===== config.mk =====
export PLATFORM = ihp-sg13g2
export DESIGN_NAME = demux1x4_aligner
export DESIGN_NICKNAME = d
export VERILOG_FILES = /design/src/rtl/demux_pkg.sv /design/src/rtl/demux_slot_ctr.sv /design/src/rtl/demux1x4_aligner.sv
export SDC_FILE = /design/constraint.sdc
export NUM_CORES = 1
export LEC_CHECK = 0
export ABC_CLOCK_PERIOD_IN_PS = 2050
export BUFFER_PORTS_ARGS = -buffer_cell sg13g2_buf_2
export CELL_PAD_IN_SITES_DETAIL_PLACEMENT = 0
export CELL_PAD_IN_SITES_GLOBAL_PLACEMENT = 1
export CORE_MARGIN = 22
export CORE_UTILIZATION = 40
export CTS_BUF_LIST = sg13g2_buf_16
export DETAILED_ROUTE_END_ITERATION = 10
export PLACE_DENSITY_LB_ADDON = 0.1
export SYNTH_ARGS = -nofsm -noshare
export SYNTH_HDL_FRONTEND = slang
export SYNTH_SLANG_ARGS = --single-unit

===== constraint.sdc =====
create_clock -name clk -period 2.05 [get_ports clk]
set_input_delay 0.205 -clock clk [delete_from_list [all_inputs] [get_ports clk]]
set_output_delay 0.205 -clock clk [all_outputs]
set_load 0.05 [all_outputs]

===== src/rtl/demux_pkg.sv =====
// Shared definitions for the byte-lane demux (receive side of the 4-to-1 lane mux).
package demux_pkg;

  localparam logic [1:0] SLOT0 = 2'd0;
  localparam logic [1:0] SLOT1 = 2'd1;
  localparam logic [1:0] SLOT2 = 2'd2;
  localparam logic [1:0] SLOT3 = 2'd3;

  localparam int IDLE_FRAMES_DEFAULT = 4;

  typedef enum logic {
    ST_IDLE = 1'b0,
    ST_RUN  = 1'b1
  } state_t;

endpackage


===== src/rtl/demux_slot_ctr.sv =====
// Two-bit slot counter: tracks which lane the current stream byte belongs to.
module demux_slot_ctr
  import demux_pkg::*;
(
  input  logic       clk,
  input  logic       reset,
  input  logic       clear,
  input  logic       align,
  input  logic       advance,
  output logic [1:0] slot,
  output logic       last_slot
);

  // Clear wins over align; align loads 1 because the aligning byte already filled slot 0.
  always_ff @(posedge clk or posedge reset) begin
    if (reset) begin
      slot <= SLOT0;
    end else if (clear) begin
      slot <= SLOT0;
    end else if (align) begin
      slot <= SLOT1;
    end else if (advance) begin
      slot <= slot + 2'd1;
    end
  end

  assign last_slot = (slot == SLOT3);

endmodule


===== src/rtl/demux1x4_aligner.sv =====
// Rebuilds four parallel byte lanes from a serialized stream, one frame every 4 clks.
module demux1x4_aligner
  import demux_pkg::*;
#(
  parameter int WIDTH       = 8,
  parameter int IDLE_FRAMES = IDLE_FRAMES_DEFAULT
)
(
  input  logic             clk,
  input  logic             reset,
  input  logic [WIDTH-1:0] in,
  input  logic             valid_in,
  output logic [WIDTH-1:0] out0,
  output logic [WIDTH-1:0] out1,
  output logic [WIDTH-1:0] out2,
  output logic [WIDTH-1:0] out3,
  output logic [3:0]       valid_out,
  output logic             frame_strobe,
  output logic             aligned
);

  localparam logic [3:0] IDLE_LIMIT = 4'(IDLE_FRAMES);

  state_t           state;
  logic [1:0]       slot;
  logic             last_slot;
  logic [WIDTH-1:0] stage0;
  logic [WIDTH-1:0] stage1;
  logic [WIDTH-1:0] stage2;
  logic             sv0;
  logic             sv1;
  logic             sv2;
  logic [3:0]       empty_cnt;

  logic [WIDTH-1:0] lane_data;
  logic [3:0]       frame_valid;
  logic             frame_edge;
  logic             frame_empty;
  logic             drop_to_idle;
  logic             align_now;
  logic             run_now;

  // An invalid slot never carries stale data: it is forced to zero.
  assign lane_data    = valid_in ? in : '0;
  assign frame_valid  = {valid_in, sv2, sv1, sv0};
  assign run_now      = (state == ST_RUN);
  assign align_now    = (state == ST_IDLE) && valid_in;
  assign frame_edge   = run_now && last_slot;
  assign frame_empty  = frame_edge && (frame_valid == 4'b0000);
  assign drop_to_idle = frame_empty && ((empty_cnt + 4'd1) == IDLE_LIMIT);

  demux_slot_ctr u_slot_ctr (
    .clk       (clk),
    .reset     (reset),
    .clear     (drop_to_idle),
    .align     (align_now),
    .advance   (run_now),
    .slot      (slot),
    .last_slot (last_slot)
  );

  // FSM, staging registers, frame outputs and empty-frame counter advance together each byte.
  always_ff @(posedge clk or posedge reset) begin
    if (reset) begin
      state        <= ST_IDLE;
      stage0       <= '0;
      stage1       <= '0;
      stage2       <= '0;
      sv0          <= 1'b0;
      sv1          <= 1'b0;
      sv2          <= 1'b0;
      out0         <= '0;
      out1         <= '0;
      out2         <= '0;
      out3         <= '0;
      valid_out    <= 4'b0000;
      frame_strobe <= 1'b0;
      empty_cnt    <= 4'd0;
    end else begin
      frame_strobe <= 1'b0;
      case (state)
        ST_IDLE: begin
          if (valid_in) begin
            stage0 <= in;
            sv0    <= 1'b1;
            state  <= ST_RUN;
          end
        end
        ST_RUN: begin
          case (slot)
            SLOT0: begin
              stage0 <= lane_data;
              sv0    <= valid_in;
            end
            SLOT1: begin
              stage1 <= lane_data;
              sv1    <= valid_in;
            end
            SLOT2: begin
              stage2 <= lane_data;
              sv2    <= valid_in;
            end
            default: begin
              out0         <= stage0;
              out1         <= stage1;
              out2         <= stage2;
              out3         <= lane_data;
              valid_out    <= frame_valid;
              frame_strobe <= 1'b1;
              if (drop_to_idle) begin
                state     <= ST_IDLE;
                empty_cnt <= 4'd0;
              end else if (frame_empty) begin
                empty_cnt <= empty_cnt + 4'd1;
              end else begin
                empty_cnt <= 4'd0;
              end
            end
          endcase
        end
        default: state <= ST_IDLE;
      endcase
    end
  end

  assign aligned = (state == ST_RUN);

endmodule


* Word-level counts from Yosys, hierarchy flattened
Index checks and enable logic that the tools add are counted.
Storage, ports and cells: register bits 71, output and inout bits 38, logic and storage cells 55, input port bits 11
Cells by class: reduce and logical (&&, ||, !) cells 12, multiplexer cells 18, bitwise logic cells 2, eq/ne operators 6, $add $sub $neg 2
Operators by type and width (count):
- $mux W8 | 3
- $pmux W8 S2 | 1
- $mux W4 | 2
- $reduce_and A2 Y1 | 4
- $mux W1 | 7
- $mux W2 | 3
- $add A4 B1 Y4 const B | 1
- $eq A2 B2 Y1 const B | 2
- $eq A4 B3 Y1 const B | 1
- $logic_and A1 B1 Y1 | 4
- $logic_not A4 Y1 | 1
- $pmux W1 S2 | 2
- $reduce_bool A3 Y1 | 1
- $reduce_or A3 Y1 | 1
- $add A2 B1 Y2 const B | 1
- $eq A2 B1 Y1 const B | 1
- $logic_not A2 Y1 | 1
- $ne A2 B1 Y1 const B | 1
- $ne A2 B2 Y1 const B | 1
- $not A1 Y1 | 2

* Logic depth before layout (Yosys ltp)
Gate-level depths: netlist of run 1.
depth in word-level cells 7, depth in mapped cells 7, gate-level depth less buffers 4

* Hierarchy
From an unflattened synthesis of run 1, not the netlist that was laid out.
Unflattened totals: cell total of the unflattened synthesis 232, area total of the unflattened synthesis 5185.2 µm²
By module, submodules not included:
- demux1x4_aligner | area each 5002.0 µm², seq. area each 3380.2 µm², cells each 222, instances 1
- demux_slot_ctr | area each 183.3 µm², seq. area each 98.0 µm², cells each 10, instances 1

* Worst setup path before layout of run 1
OpenSTA, ideal clock, no wires.
path type flip-flop to flip-flop, from reg state (netlist: aligned), to reg out1[0], path buffers 3, clock period less this slack 1.072 ns, data required time 1.927 ns, setup time 0.123 ns, arrival 0.948 ns, cell stages (with the launch flop) 7, path slack 0.978 ns, cell sequence dfrbpq_1 -> buf_8 -> nand3_1 -> buf_8 -> inv_16 -> buf_16 -> mux2_1
Between the ends: cells in the longest elaborated chain, start to end 1
Ends and longest elaborated chain:
- from (decl) | RTL line demux1x4_aligner.sv:24 | state_t state;
- from (signal assigned) | RTL line demux1x4_aligner.sv:65 | state <= ST_IDLE;
- from (signal assigned) | RTL line demux1x4_aligner.sv:86 | state <= ST_RUN;
- from (signal assigned) | RTL line demux1x4_aligner.sv:111 | state <= ST_IDLE;
- $reduce_and A2 Y1 (no line)
- to (signal assigned) | RTL line demux1x4_aligner.sv:105 | out1 <= stage1;
- to (decl) | RTL line demux1x4_aligner.sv:14 | output logic [WIDTH-1:0] out1,
No other way between the ends. A chain may end at the register's enable or synchronous reset.

* Worst setup path in the final report of run 1
from reg u_slot_ctr.slot[0], to reg empty_cnt[1]
Between the ends: cells in the longest elaborated chain, start to end 5, elaborated cells between the ends (all ways) 12, those cells by class eq/ne (3); mux (2); bitwise (1); reduce/logical (6)
Ends and longest elaborated chain:
- from (decl) | RTL line demux_slot_ctr.sv:10 | output logic [1:0] slot,
- from (signal assigned) | RTL line demux_slot_ctr.sv:23 | slot <= slot + 2'd1;
- $eq A2 B2 Y1 | RTL line demux_slot_ctr.sv:27 | assign last_slot = (slot == SLOT3);
- $logic_and A1 B1 Y1 | RTL line demux1x4_aligner.sv:48 | assign frame_edge = run_now && last_slot;
- $logic_and A1 B1 Y1 | RTL line demux1x4_aligner.sv:49 | assign frame_empty = frame_edge && (frame_valid == 4'b0000);
- $mux W4 or $logic_and A1 B1 Y1 (tied branches) | RTL line demux1x4_aligner.sv:113, demux1x4_aligner.sv:50
- $mux W4 | RTL line demux1x4_aligner.sv:110 | if (drop_to_idle) begin
- to (signal assigned) | RTL line demux1x4_aligner.sv:114 | empty_cnt <= empty_cnt + 4'd1;
- to (decl) | RTL line demux1x4_aligner.sv:33 | logic [3:0] empty_cnt;
Parallel ways exist; a longest one is shown, timed or not.

==> impl_results.rst, run 1 <==
.. list-table::
   :header-rows: 1

   * - Metric
     - Value
   * - Outcome
     - finished, violations left
   * - Failing checks
     - fanout limit
   * - Bufs on Longest Clock Path
     - 2
   * - Initial standard-cell utilization of the core
     - approximately 41%
   * - Fraction of the mapped netlist area in compound gates
     - 9.74%
   * - Total congestion overflow
     - 0
   * - Hold Path End
     - stage0[7]
   * - Worst hold path startpoint
     - in[7]
   * - Reg2reg end
     - empty_cnt[1]
   * - Pins over their fanout limit
     - 1
   * - Critical path endpoint category
     - flop
   * - Final-report setup violation count
     - 0
   * - RSZ-0062 raised after global routing
     - false
   * - Clock insertion delay at the later pin of the skew report
     - 0.21 ns
   * - Cell chosen for the clock root
     - sg13g2_buf_16
   * - Via-per-instance ratio
     - about 5.7
   * - Count of different cell masters after synthesis
     - 26
   * - Peak VDD IR
     - 15500 uV
   * - Ratio of cells with drive above 1 in the final layout
     - 20.7%
   * - Count of pins on the block boundary
     - 49
   * - Cts bufs inserted
     - 17
   * - Combinational family with the most area after synthesis
     - simple AND/OR/NAND/NOR gates
   * - Iteration-0 DRC count of the detailed router
     - 43
   * - Total negative slack for setup checks
     - 0 ns
   * - Sink count of the clock tree
     - just over 70
   * - Total DRC errors in the routed layout
     - 0
   * - Area share of the largest cell type after synthesis
     - between 60% and 70%
   * - Total number of vias
     - approximately 1900
   * - Wire length of the first global-routing pass
     - ~14 mm
   * - Port-buffer cells
     - 48
   * - Via count of the first global-routing pass
     - ~2100
   * - Largest clock skew in the final design
     - about 0.01 ns
   * - Final hold slack
     - approximately 0.18 ns
   * - Cells after synthesis
     - roughly 250
   * - Final worst-path cycle share
     - between 60 and 70%
   * - Area fraction in and, or, nand and nor cells after synthesis
     - 11.7%
   * - Dominant cell type by count on the critical path
     - sg13g2_buf_1
   * - Cell types with the largest area share after synthesis
     - sg13g2_dfrbpq_1 65%, sg13g2_o21ai_1 8.3%, sg13g2_mux2_1 6.4%
   * - Synthesized-area fraction occupied by xor and xnor cells
     - less than 1%
   * - Maximum number of pins on one net before global-route repair
     - 17
   * - Post-Place Cells
     - roughly 310
   * - Final Hold Viols
     - 0
   * - Number of diodes added for antenna fixing
     - 0
   * - Post-synthesis instance area
     - 5350 um2
   * - Worst min path class
     - in2reg
   * - Clock tree from TritonCTS
     - built
   * - Total Nets Final
     - roughly 340
   * - Total power
     - between 6 and 7 mW
   * - Post-DRT Antenna Nets
     - 0
   * - Power per cell area
     - between 900 and 1000 nW/um2
   * - Worst relative slew slack
     - approximately nine tenths
   * - Crit-path slowest cell
     - sg13g2_dfrbpq_1
   * - Clock period minus worst slack
     - 1.27 ns
   * - Instance area after placement
     - around 5700 um2
   * - Crit start category
     - flop
   * - Std-Cell Rows
     - 30
   * - Core Util, Final
     - about half
   * - Leakage power summed over all cells
     - about 450 nW
   * - Setup bufs post-CTS
     - 0
   * - Number of buffers inserted for hold repair after clock tree synthesis
     - 0
   * - Die Span X
     - between 150 and 200 um
   * - Synth Area per Inst
     - about 22 um2
   * - Actual transition at the worst max-transition pin
     - 0.287 ns
   * - R2R Setup Slk
     - about 0.78 ns
   * - Area of the die
     - roughly 25000 um2
   * - Share of synthesized area occupied by flip-flops and latches
     - roughly 65%
   * - Cells on worst reg2reg path
     - 5
   * - PnR worst setup slack
     - approximately 0.8 ns
   * - Required time worst endpoint
     - between 2 and 2.5 ns
   * - List of cells traversed by the critical path
     - nand3_1 -> buf_1 -> buf_1 -> nor4_1 -> a21o_1
   * - Startpoint of the worst register-to-register path
     - u_slot_ctr.slot[0]
   * - Minimum setup slack after placement
     - between 0.7 and 0.8 ns
   * - Cells on Worst Hold Path
     - 3
   * - HPWL reported at the end of detailed placement
     - 6.74 mm
   * - Die Y-Extent
     - between 150 and 200 um
   * - Final cell count without fillers
     - 334
   * - Total routing resource utilization after global routing
     - under 10%
   * - Largest driver fanout on the critical path
     - 8
   * - Share of synthesized area spent on multiplexers
     - 6.45%
   * - Number of tap cells inserted
     - 0
   * - Antenna violations before repair
     - 0
   * - CTS HTree Levels
     - 4
   * - Critical setup path kind
     - reg2reg
   * - Detail-routed net length per standard cell
     - 26.2 um
   * - Yosys warnings
     - 1
   * - Clock transition at the registers of the reported paths
     - ~0.020 ns
   * - Sum of routed wire length over all layers
     - 8.77 mm
   * - Peak per-stage delay on the critical path
     - ~0.25 ns
   * - Post-synthesis cell type with the largest combined area
     - sg13g2_dfrbpq_1
   * - Count of cells resized by post-cts repair
     - 0
   * - Data arrival time of the critical path
     - between 1 and 1.5 ns
   * - Post-synthesis net count
     - around 260
   * - Std-Cell Core Area
     - ~13000 um2
   * - Gp weighted congestion
     - between 0.5 and 0.6
   * - Area growth syn-to-layout
     - 22.4%
   * - Cell area after layout
     - about 6500 um2
   * - Number of synthesized register bits
     - 71
   * - Fmax achieved
     - 789 MHz
   * - First-pass DRT Iterations
     - 4
   * - Most instantiated flip-flop cell in the synthesis netlist
     - sg13g2_dfrbpq_1
   * - Count of max-cap constraint violations
     - 0
   * - Fillers
     - ~750
   * - Final number of max-transition violations
     - 0
## report_power, final
part	internal [mW]	switching (mW)	total [mW]
Sequential	2.75	0.204	2.96
Combinational	0.502	1.00	1.51
Clock	1.21	0.463	1.67
Total	4.46	1.67	6.13
## cell families after synthesis
group / after synthesis
buffers and inverters: 29
AND/OR/NAND/NOR: 72
AO/OA/AOI/OAI: 56
multiplexers: 19
flip-flops: 71
XOR/XNOR: 1
## critical path: cells and delay by family, from the launching register on
family / cells / cell delay [ns]
simple gates: 2 / 0.33
compound gates: 1 / 0.10
buf+inv: 2 / 0.47
flops: 1 / 0.25
## placed cells by master, fill, tap and decap left out
cell type	count
sg13g2_a21o_1	3
sg13g2_a21oi_1	3
sg13g2_a22oi_1	1
sg13g2_and2_1	2
sg13g2_and3_1	1
sg13g2_buf_1	28
sg13g2_buf_16	17
sg13g2_buf_2	48
sg13g2_dfrbpq_1	71
sg13g2_inv_1	21
sg13g2_inv_16	1
sg13g2_mux2_1	19
sg13g2_nand2_1	44
sg13g2_nand2b_1	2
sg13g2_nand3_1	10
sg13g2_nand3b_1	3
sg13g2_nor2_1	3
sg13g2_nor2b_1	1
sg13g2_nor4_1	1
sg13g2_nor4_2	3
sg13g2_o21ai_1	49
sg13g2_or2_1	1
sg13g2_or4_1	1
sg13g2_xor2_1	1
## synthesized netlist by cell type, drive strengths merged (2+ instances only)
library cell  count
a21o              3
a21oi             3
and2              2
buf              16
dfrbpq           71
inv              13
mux2             19
nand2            44
nand2b            2
nand3            10
nand3b            3
nor2              3
nor4              4
o21ai            49
## registers in the layout (all words and copies together), names as in the netlist, 8 cells and up
name and cells:
out0 8, out1 8, out2 8, out3 8
stage0 8, stage1 8, stage2 8
## worst max path at each step
| stage | startpoint | endpoint |
|---|---|---|
| 6_report | u_slot_ctr.slot[0] | empty_cnt[1] |
| 3_5_place_dp | u_slot_ctr.slot[1] | empty_cnt[1] |
| 3_3_place_gp | u_slot_ctr.slot[0] | empty_cnt[1] |
| 2_1_floorplan | reset | aligned |
| 5_1_grt | u_slot_ctr.slot[0] | empty_cnt[1] |
| 4_1_cts | u_slot_ctr.slot[0] | empty_cnt[3] |
## per-layer routing
metal | routed length [um] | track usage [%] | vias to the layer above
Metal5 | 0 | 0 | -
Metal4 | 34 | 0 | 0
Metal3 | 4400 | 8.73 | 6
Metal2 | 4330 | 11.5 | 836
Metal1 | - | - | 1063
## area by class of cell
type | count | area (um2) | share of cell area (%)
Sequential cell | 71 | 3480 | 53.1
Multi-Input combinational cell | 148 | 1510 | 23.0
Timing Repair Buffer | 76 | 639 | 9.76
Inverter | 13 | 99.8 | 1.52
Clock buffer | 17 | 771 | 11.8
Clock inverter | 9 | 49.0 | 0.749
(Power assumes the default switching activity.)
==> run 2, diff against run 1 <==
ABC_CLOCK_PERIOD_IN_PS = 1250   (was 2050)
clock period = 1.25 ns   (was 2.05 ns; I/O delays follow)
==> run 2 against run 1 <==
Against the previous run:
- the run still ends with fanout limit unresolved
- largest power group unchanged
- sequential power grew 64%
- critical endpoint is now out3[0]
- clock skew grew 0.0036 ns
- wire length grew 3.4%
- worst hold slack lost 0.085 ns
- setup slack lost 0.58 ns
- critical path type unchanged
- register-to-register slack lost 0.58 ns
- sequential share of layout area shrank 0.84 points
- critical path depth is the same
==> impl_results.rst, run 2 (same netlist as run 1, synthesis figures left out) <==
.. list-table::
   :header-rows: 1

   * - Metric
     - Value
   * - Detail-routed net length per standard cell
     - ~26 um
   * - PnR worst setup slack
     - 0.207 ns
   * - Initial standard-cell utilization of the core
     - about two fifths
   * - Fillers
     - about 720
   * - Sum of routed wire length over all layers
     - around 9 mm
   * - Clock period minus worst slack
     - roughly 1.0 ns
   * - RSZ-0062 raised after global routing
     - false
   * - Total number of vias
     - about 2000
   * - Total congestion overflow
     - 0
   * - Final-report setup violation count
     - 0
   * - Final Hold Viols
     - 0
   * - Wire length of the first global-routing pass
     - between 10 and 15 mm
   * - Worst relative slew slack
     - between 90 and 100%
   * - Port-buffer cells
     - 48
   * - Crit-path slowest cell
     - sg13g2_dfrbpq_1
   * - Maximum number of pins on one net before global-route repair
     - 17
   * - Bufs on Longest Clock Path
     - 2
   * - Total negative slack for setup checks
     - 0 ns
   * - Most common cell after layout, fill and taps aside
     - sg13g2_dfrbpq_1
   * - Critical setup path kind
     - reg2reg
   * - First-pass DRT Iterations
     - 4
   * - Reg2reg end
     - out3[0]
   * - Final number of max-transition violations
     - 0
   * - CTS HTree Levels
     - 4
   * - Crit start category
     - flop
   * - Cell class contributing the biggest share of worst-path delay
     - buffers and inverters
   * - Std-Cell Core Area
     - between 10000 and 15000 um2
   * - Ratio of cells with drive above 1 in the final layout
     - a little under a quarter
   * - Count of cells resized by post-cts repair
     - 0
   * - Stages on worst setup path
     - 5
   * - R2R Setup Slk
     - between 0.2 and 0.25 ns
   * - Leakage power summed over all cells
     - about 450 nW
   * - Startpoint of the worst register-to-register path
     - u_slot_ctr.slot[1]
   * - Power per cell area
     - ~1500 nW/um2
   * - Via-per-instance ratio
     - slightly below 6
   * - Cells on worst reg2reg path
     - 5
   * - HPWL reported at the end of detailed placement
     - 6.90 mm
   * - Largest clock skew in the final design
     - between 0.01 and 0.015 ns
   * - Post-Place Cells
     - between 300 and 400
   * - Total routing resource utilization after global routing
     - 5.14%
   * - CP Capture Point
     - out3[0]
   * - Cell chosen for the clock root
     - sg13g2_buf_16
   * - Setup bufs post-CTS
     - 0
   * - Post-DRT Antenna Nets
     - 0
   * - Fmax achieved
     - between 900 and 1000 MHz
   * - Peak per-stage delay on the critical path
     - between 0.2 and 0.25 ns
   * - Clock transition at the registers of the reported paths
     - 0.02 ns
   * - Core Util, Final
     - about half
   * - Clock insertion delay at the later pin of the skew report
     - about 0.22 ns
   * - Total Nets Final
     - 348
   * - Number of diodes added for antenna fixing
     - 0
   * - Total power
     - roughly 10 mW
   * - WP buf/inv
     - 3
   * - Die Span X
     - about 160 um
   * - Number of buffers inserted for hold repair after clock tree synthesis
     - 0
   * - Cts bufs inserted
     - 17
   * - Final worst-path cycle share
     - ~83%
   * - Number of tap cells inserted
     - 0
   * - Sink count of the clock tree
     - approximately 70
   * - Iteration-0 DRC count of the detailed router
     - 69
   * - Die Y-Extent
     - around 160 um
   * - Required time worst endpoint
     - about 1.3 ns
   * - Outcome
     - finished, violations left
   * - Failing checks
     - fanout limit
   * - Gp weighted congestion
     - around 0.50
   * - Area of the die
     - between 20000 and 30000 um2
   * - Peak VDD IR
     - 16700 uV
   * - Worst min path class
     - in2reg
   * - Pins over their fanout limit
     - 1
   * - List of cells traversed by the critical path
     - nand3_1 -> buf_1 -> buf_1 -> buf_1 -> o21ai_1
   * - Final cell count without fillers
     - between 300 and 400
   * - Area growth syn-to-layout
     - 24.4%
   * - Std-Cell Rows
     - 30
   * - Count of pins on the block boundary
     - between 40 and 50
   * - Antenna violations before repair
     - 0
   * - Dominant cell type by count on the critical path
     - sg13g2_buf_1
   * - Crit. Startpoint
     - u_slot_ctr.slot[1]
   * - Minimum setup slack after placement
     - about 0.21 ns
   * - Critical path endpoint category
     - flop
   * - Actual transition at the worst max-transition pin
     - 0.241 ns
   * - Total DRC errors in the routed layout
     - 0
   * - Via count of the first global-routing pass
     - 2212
   * - Count of max-cap constraint violations
     - 0
   * - Data arrival time of the critical path
     - roughly 1.1 ns
   * - Largest driver fanout on the critical path
     - 8
   * - Highest-count cells in the layout ignoring fill and taps
     - 71 x sg13g2_dfrbpq_1, 53 x sg13g2_buf_2, 49 x sg13g2_o21ai_1
   * - Clock tree from TritonCTS
     - built
## run 2: tightest hold or removal path, cell delays in order
cell and delay, ns:
sg13g2_buf_2 0.06, sg13g2_nand3_1 0.04, sg13g2_o21ai_1 0.04
## run 2: report_power, final
group / switching [mW] / total (mW) / internal [mW]
Sequential: 0.334 / 4.85 / 4.51
Clock: 0.791 / 2.77 / 1.98
Combinational: 1.65 / 2.51 / 0.857
## run 2: metal layers
| metal | GRT usage, % | up-vias | routed length (um) | share of wire [%] |
|---|---|---|---|---|
| Metal1 | - | 1086 | - | - |
| Metal3 | 9.03 | 7 | 4510 | 50 |
| Metal5 | 0 | - | 0 | 0 |
| Metal4 | 0 | 0 | 29 | 0.32 |
| Metal2 | 11.8 | 899 | 4530 | 50 |
## run 2: metrics by stage
step	hold slack (ns)	cell area, um2
finish	0.0984	6650
global route	0.0888	6650
CTS	0.0848	6650
detailed placement	0.277	5830
global placement	0.274	5830
floorplan	0.228	5350
## run 2: layout make-up
class / count / area (um2) / area share, %
Inverter: 13 / 102 / 1.53
Timing Repair Buffer: 86 / 742 / 11.2
Clock inverter: 9 / 49.0 / 0.737
Clock buffer: 17 / 771 / 11.6
Multi-Input combinational cell: 148 / 1510 / 22.7
Sequential cell: 71 / 3480 / 52.3
## run 2: worst min-delay path by stage
stage / from / to / slack, ns / cells after the start
floorplan: in[0] / stage0[0] / 0.23 / 2
global placement: stage1[6] / stage1[6] / 0.27 / 2
detailed placement: out3[1] / out3[1] / 0.28 / 2
CTS: in[5] / stage0[5] / 0.08 / 3
global route: in[2] / stage0[2] / 0.09 / 3
finish: in[5] / stage0[5] / 0.1 / 3
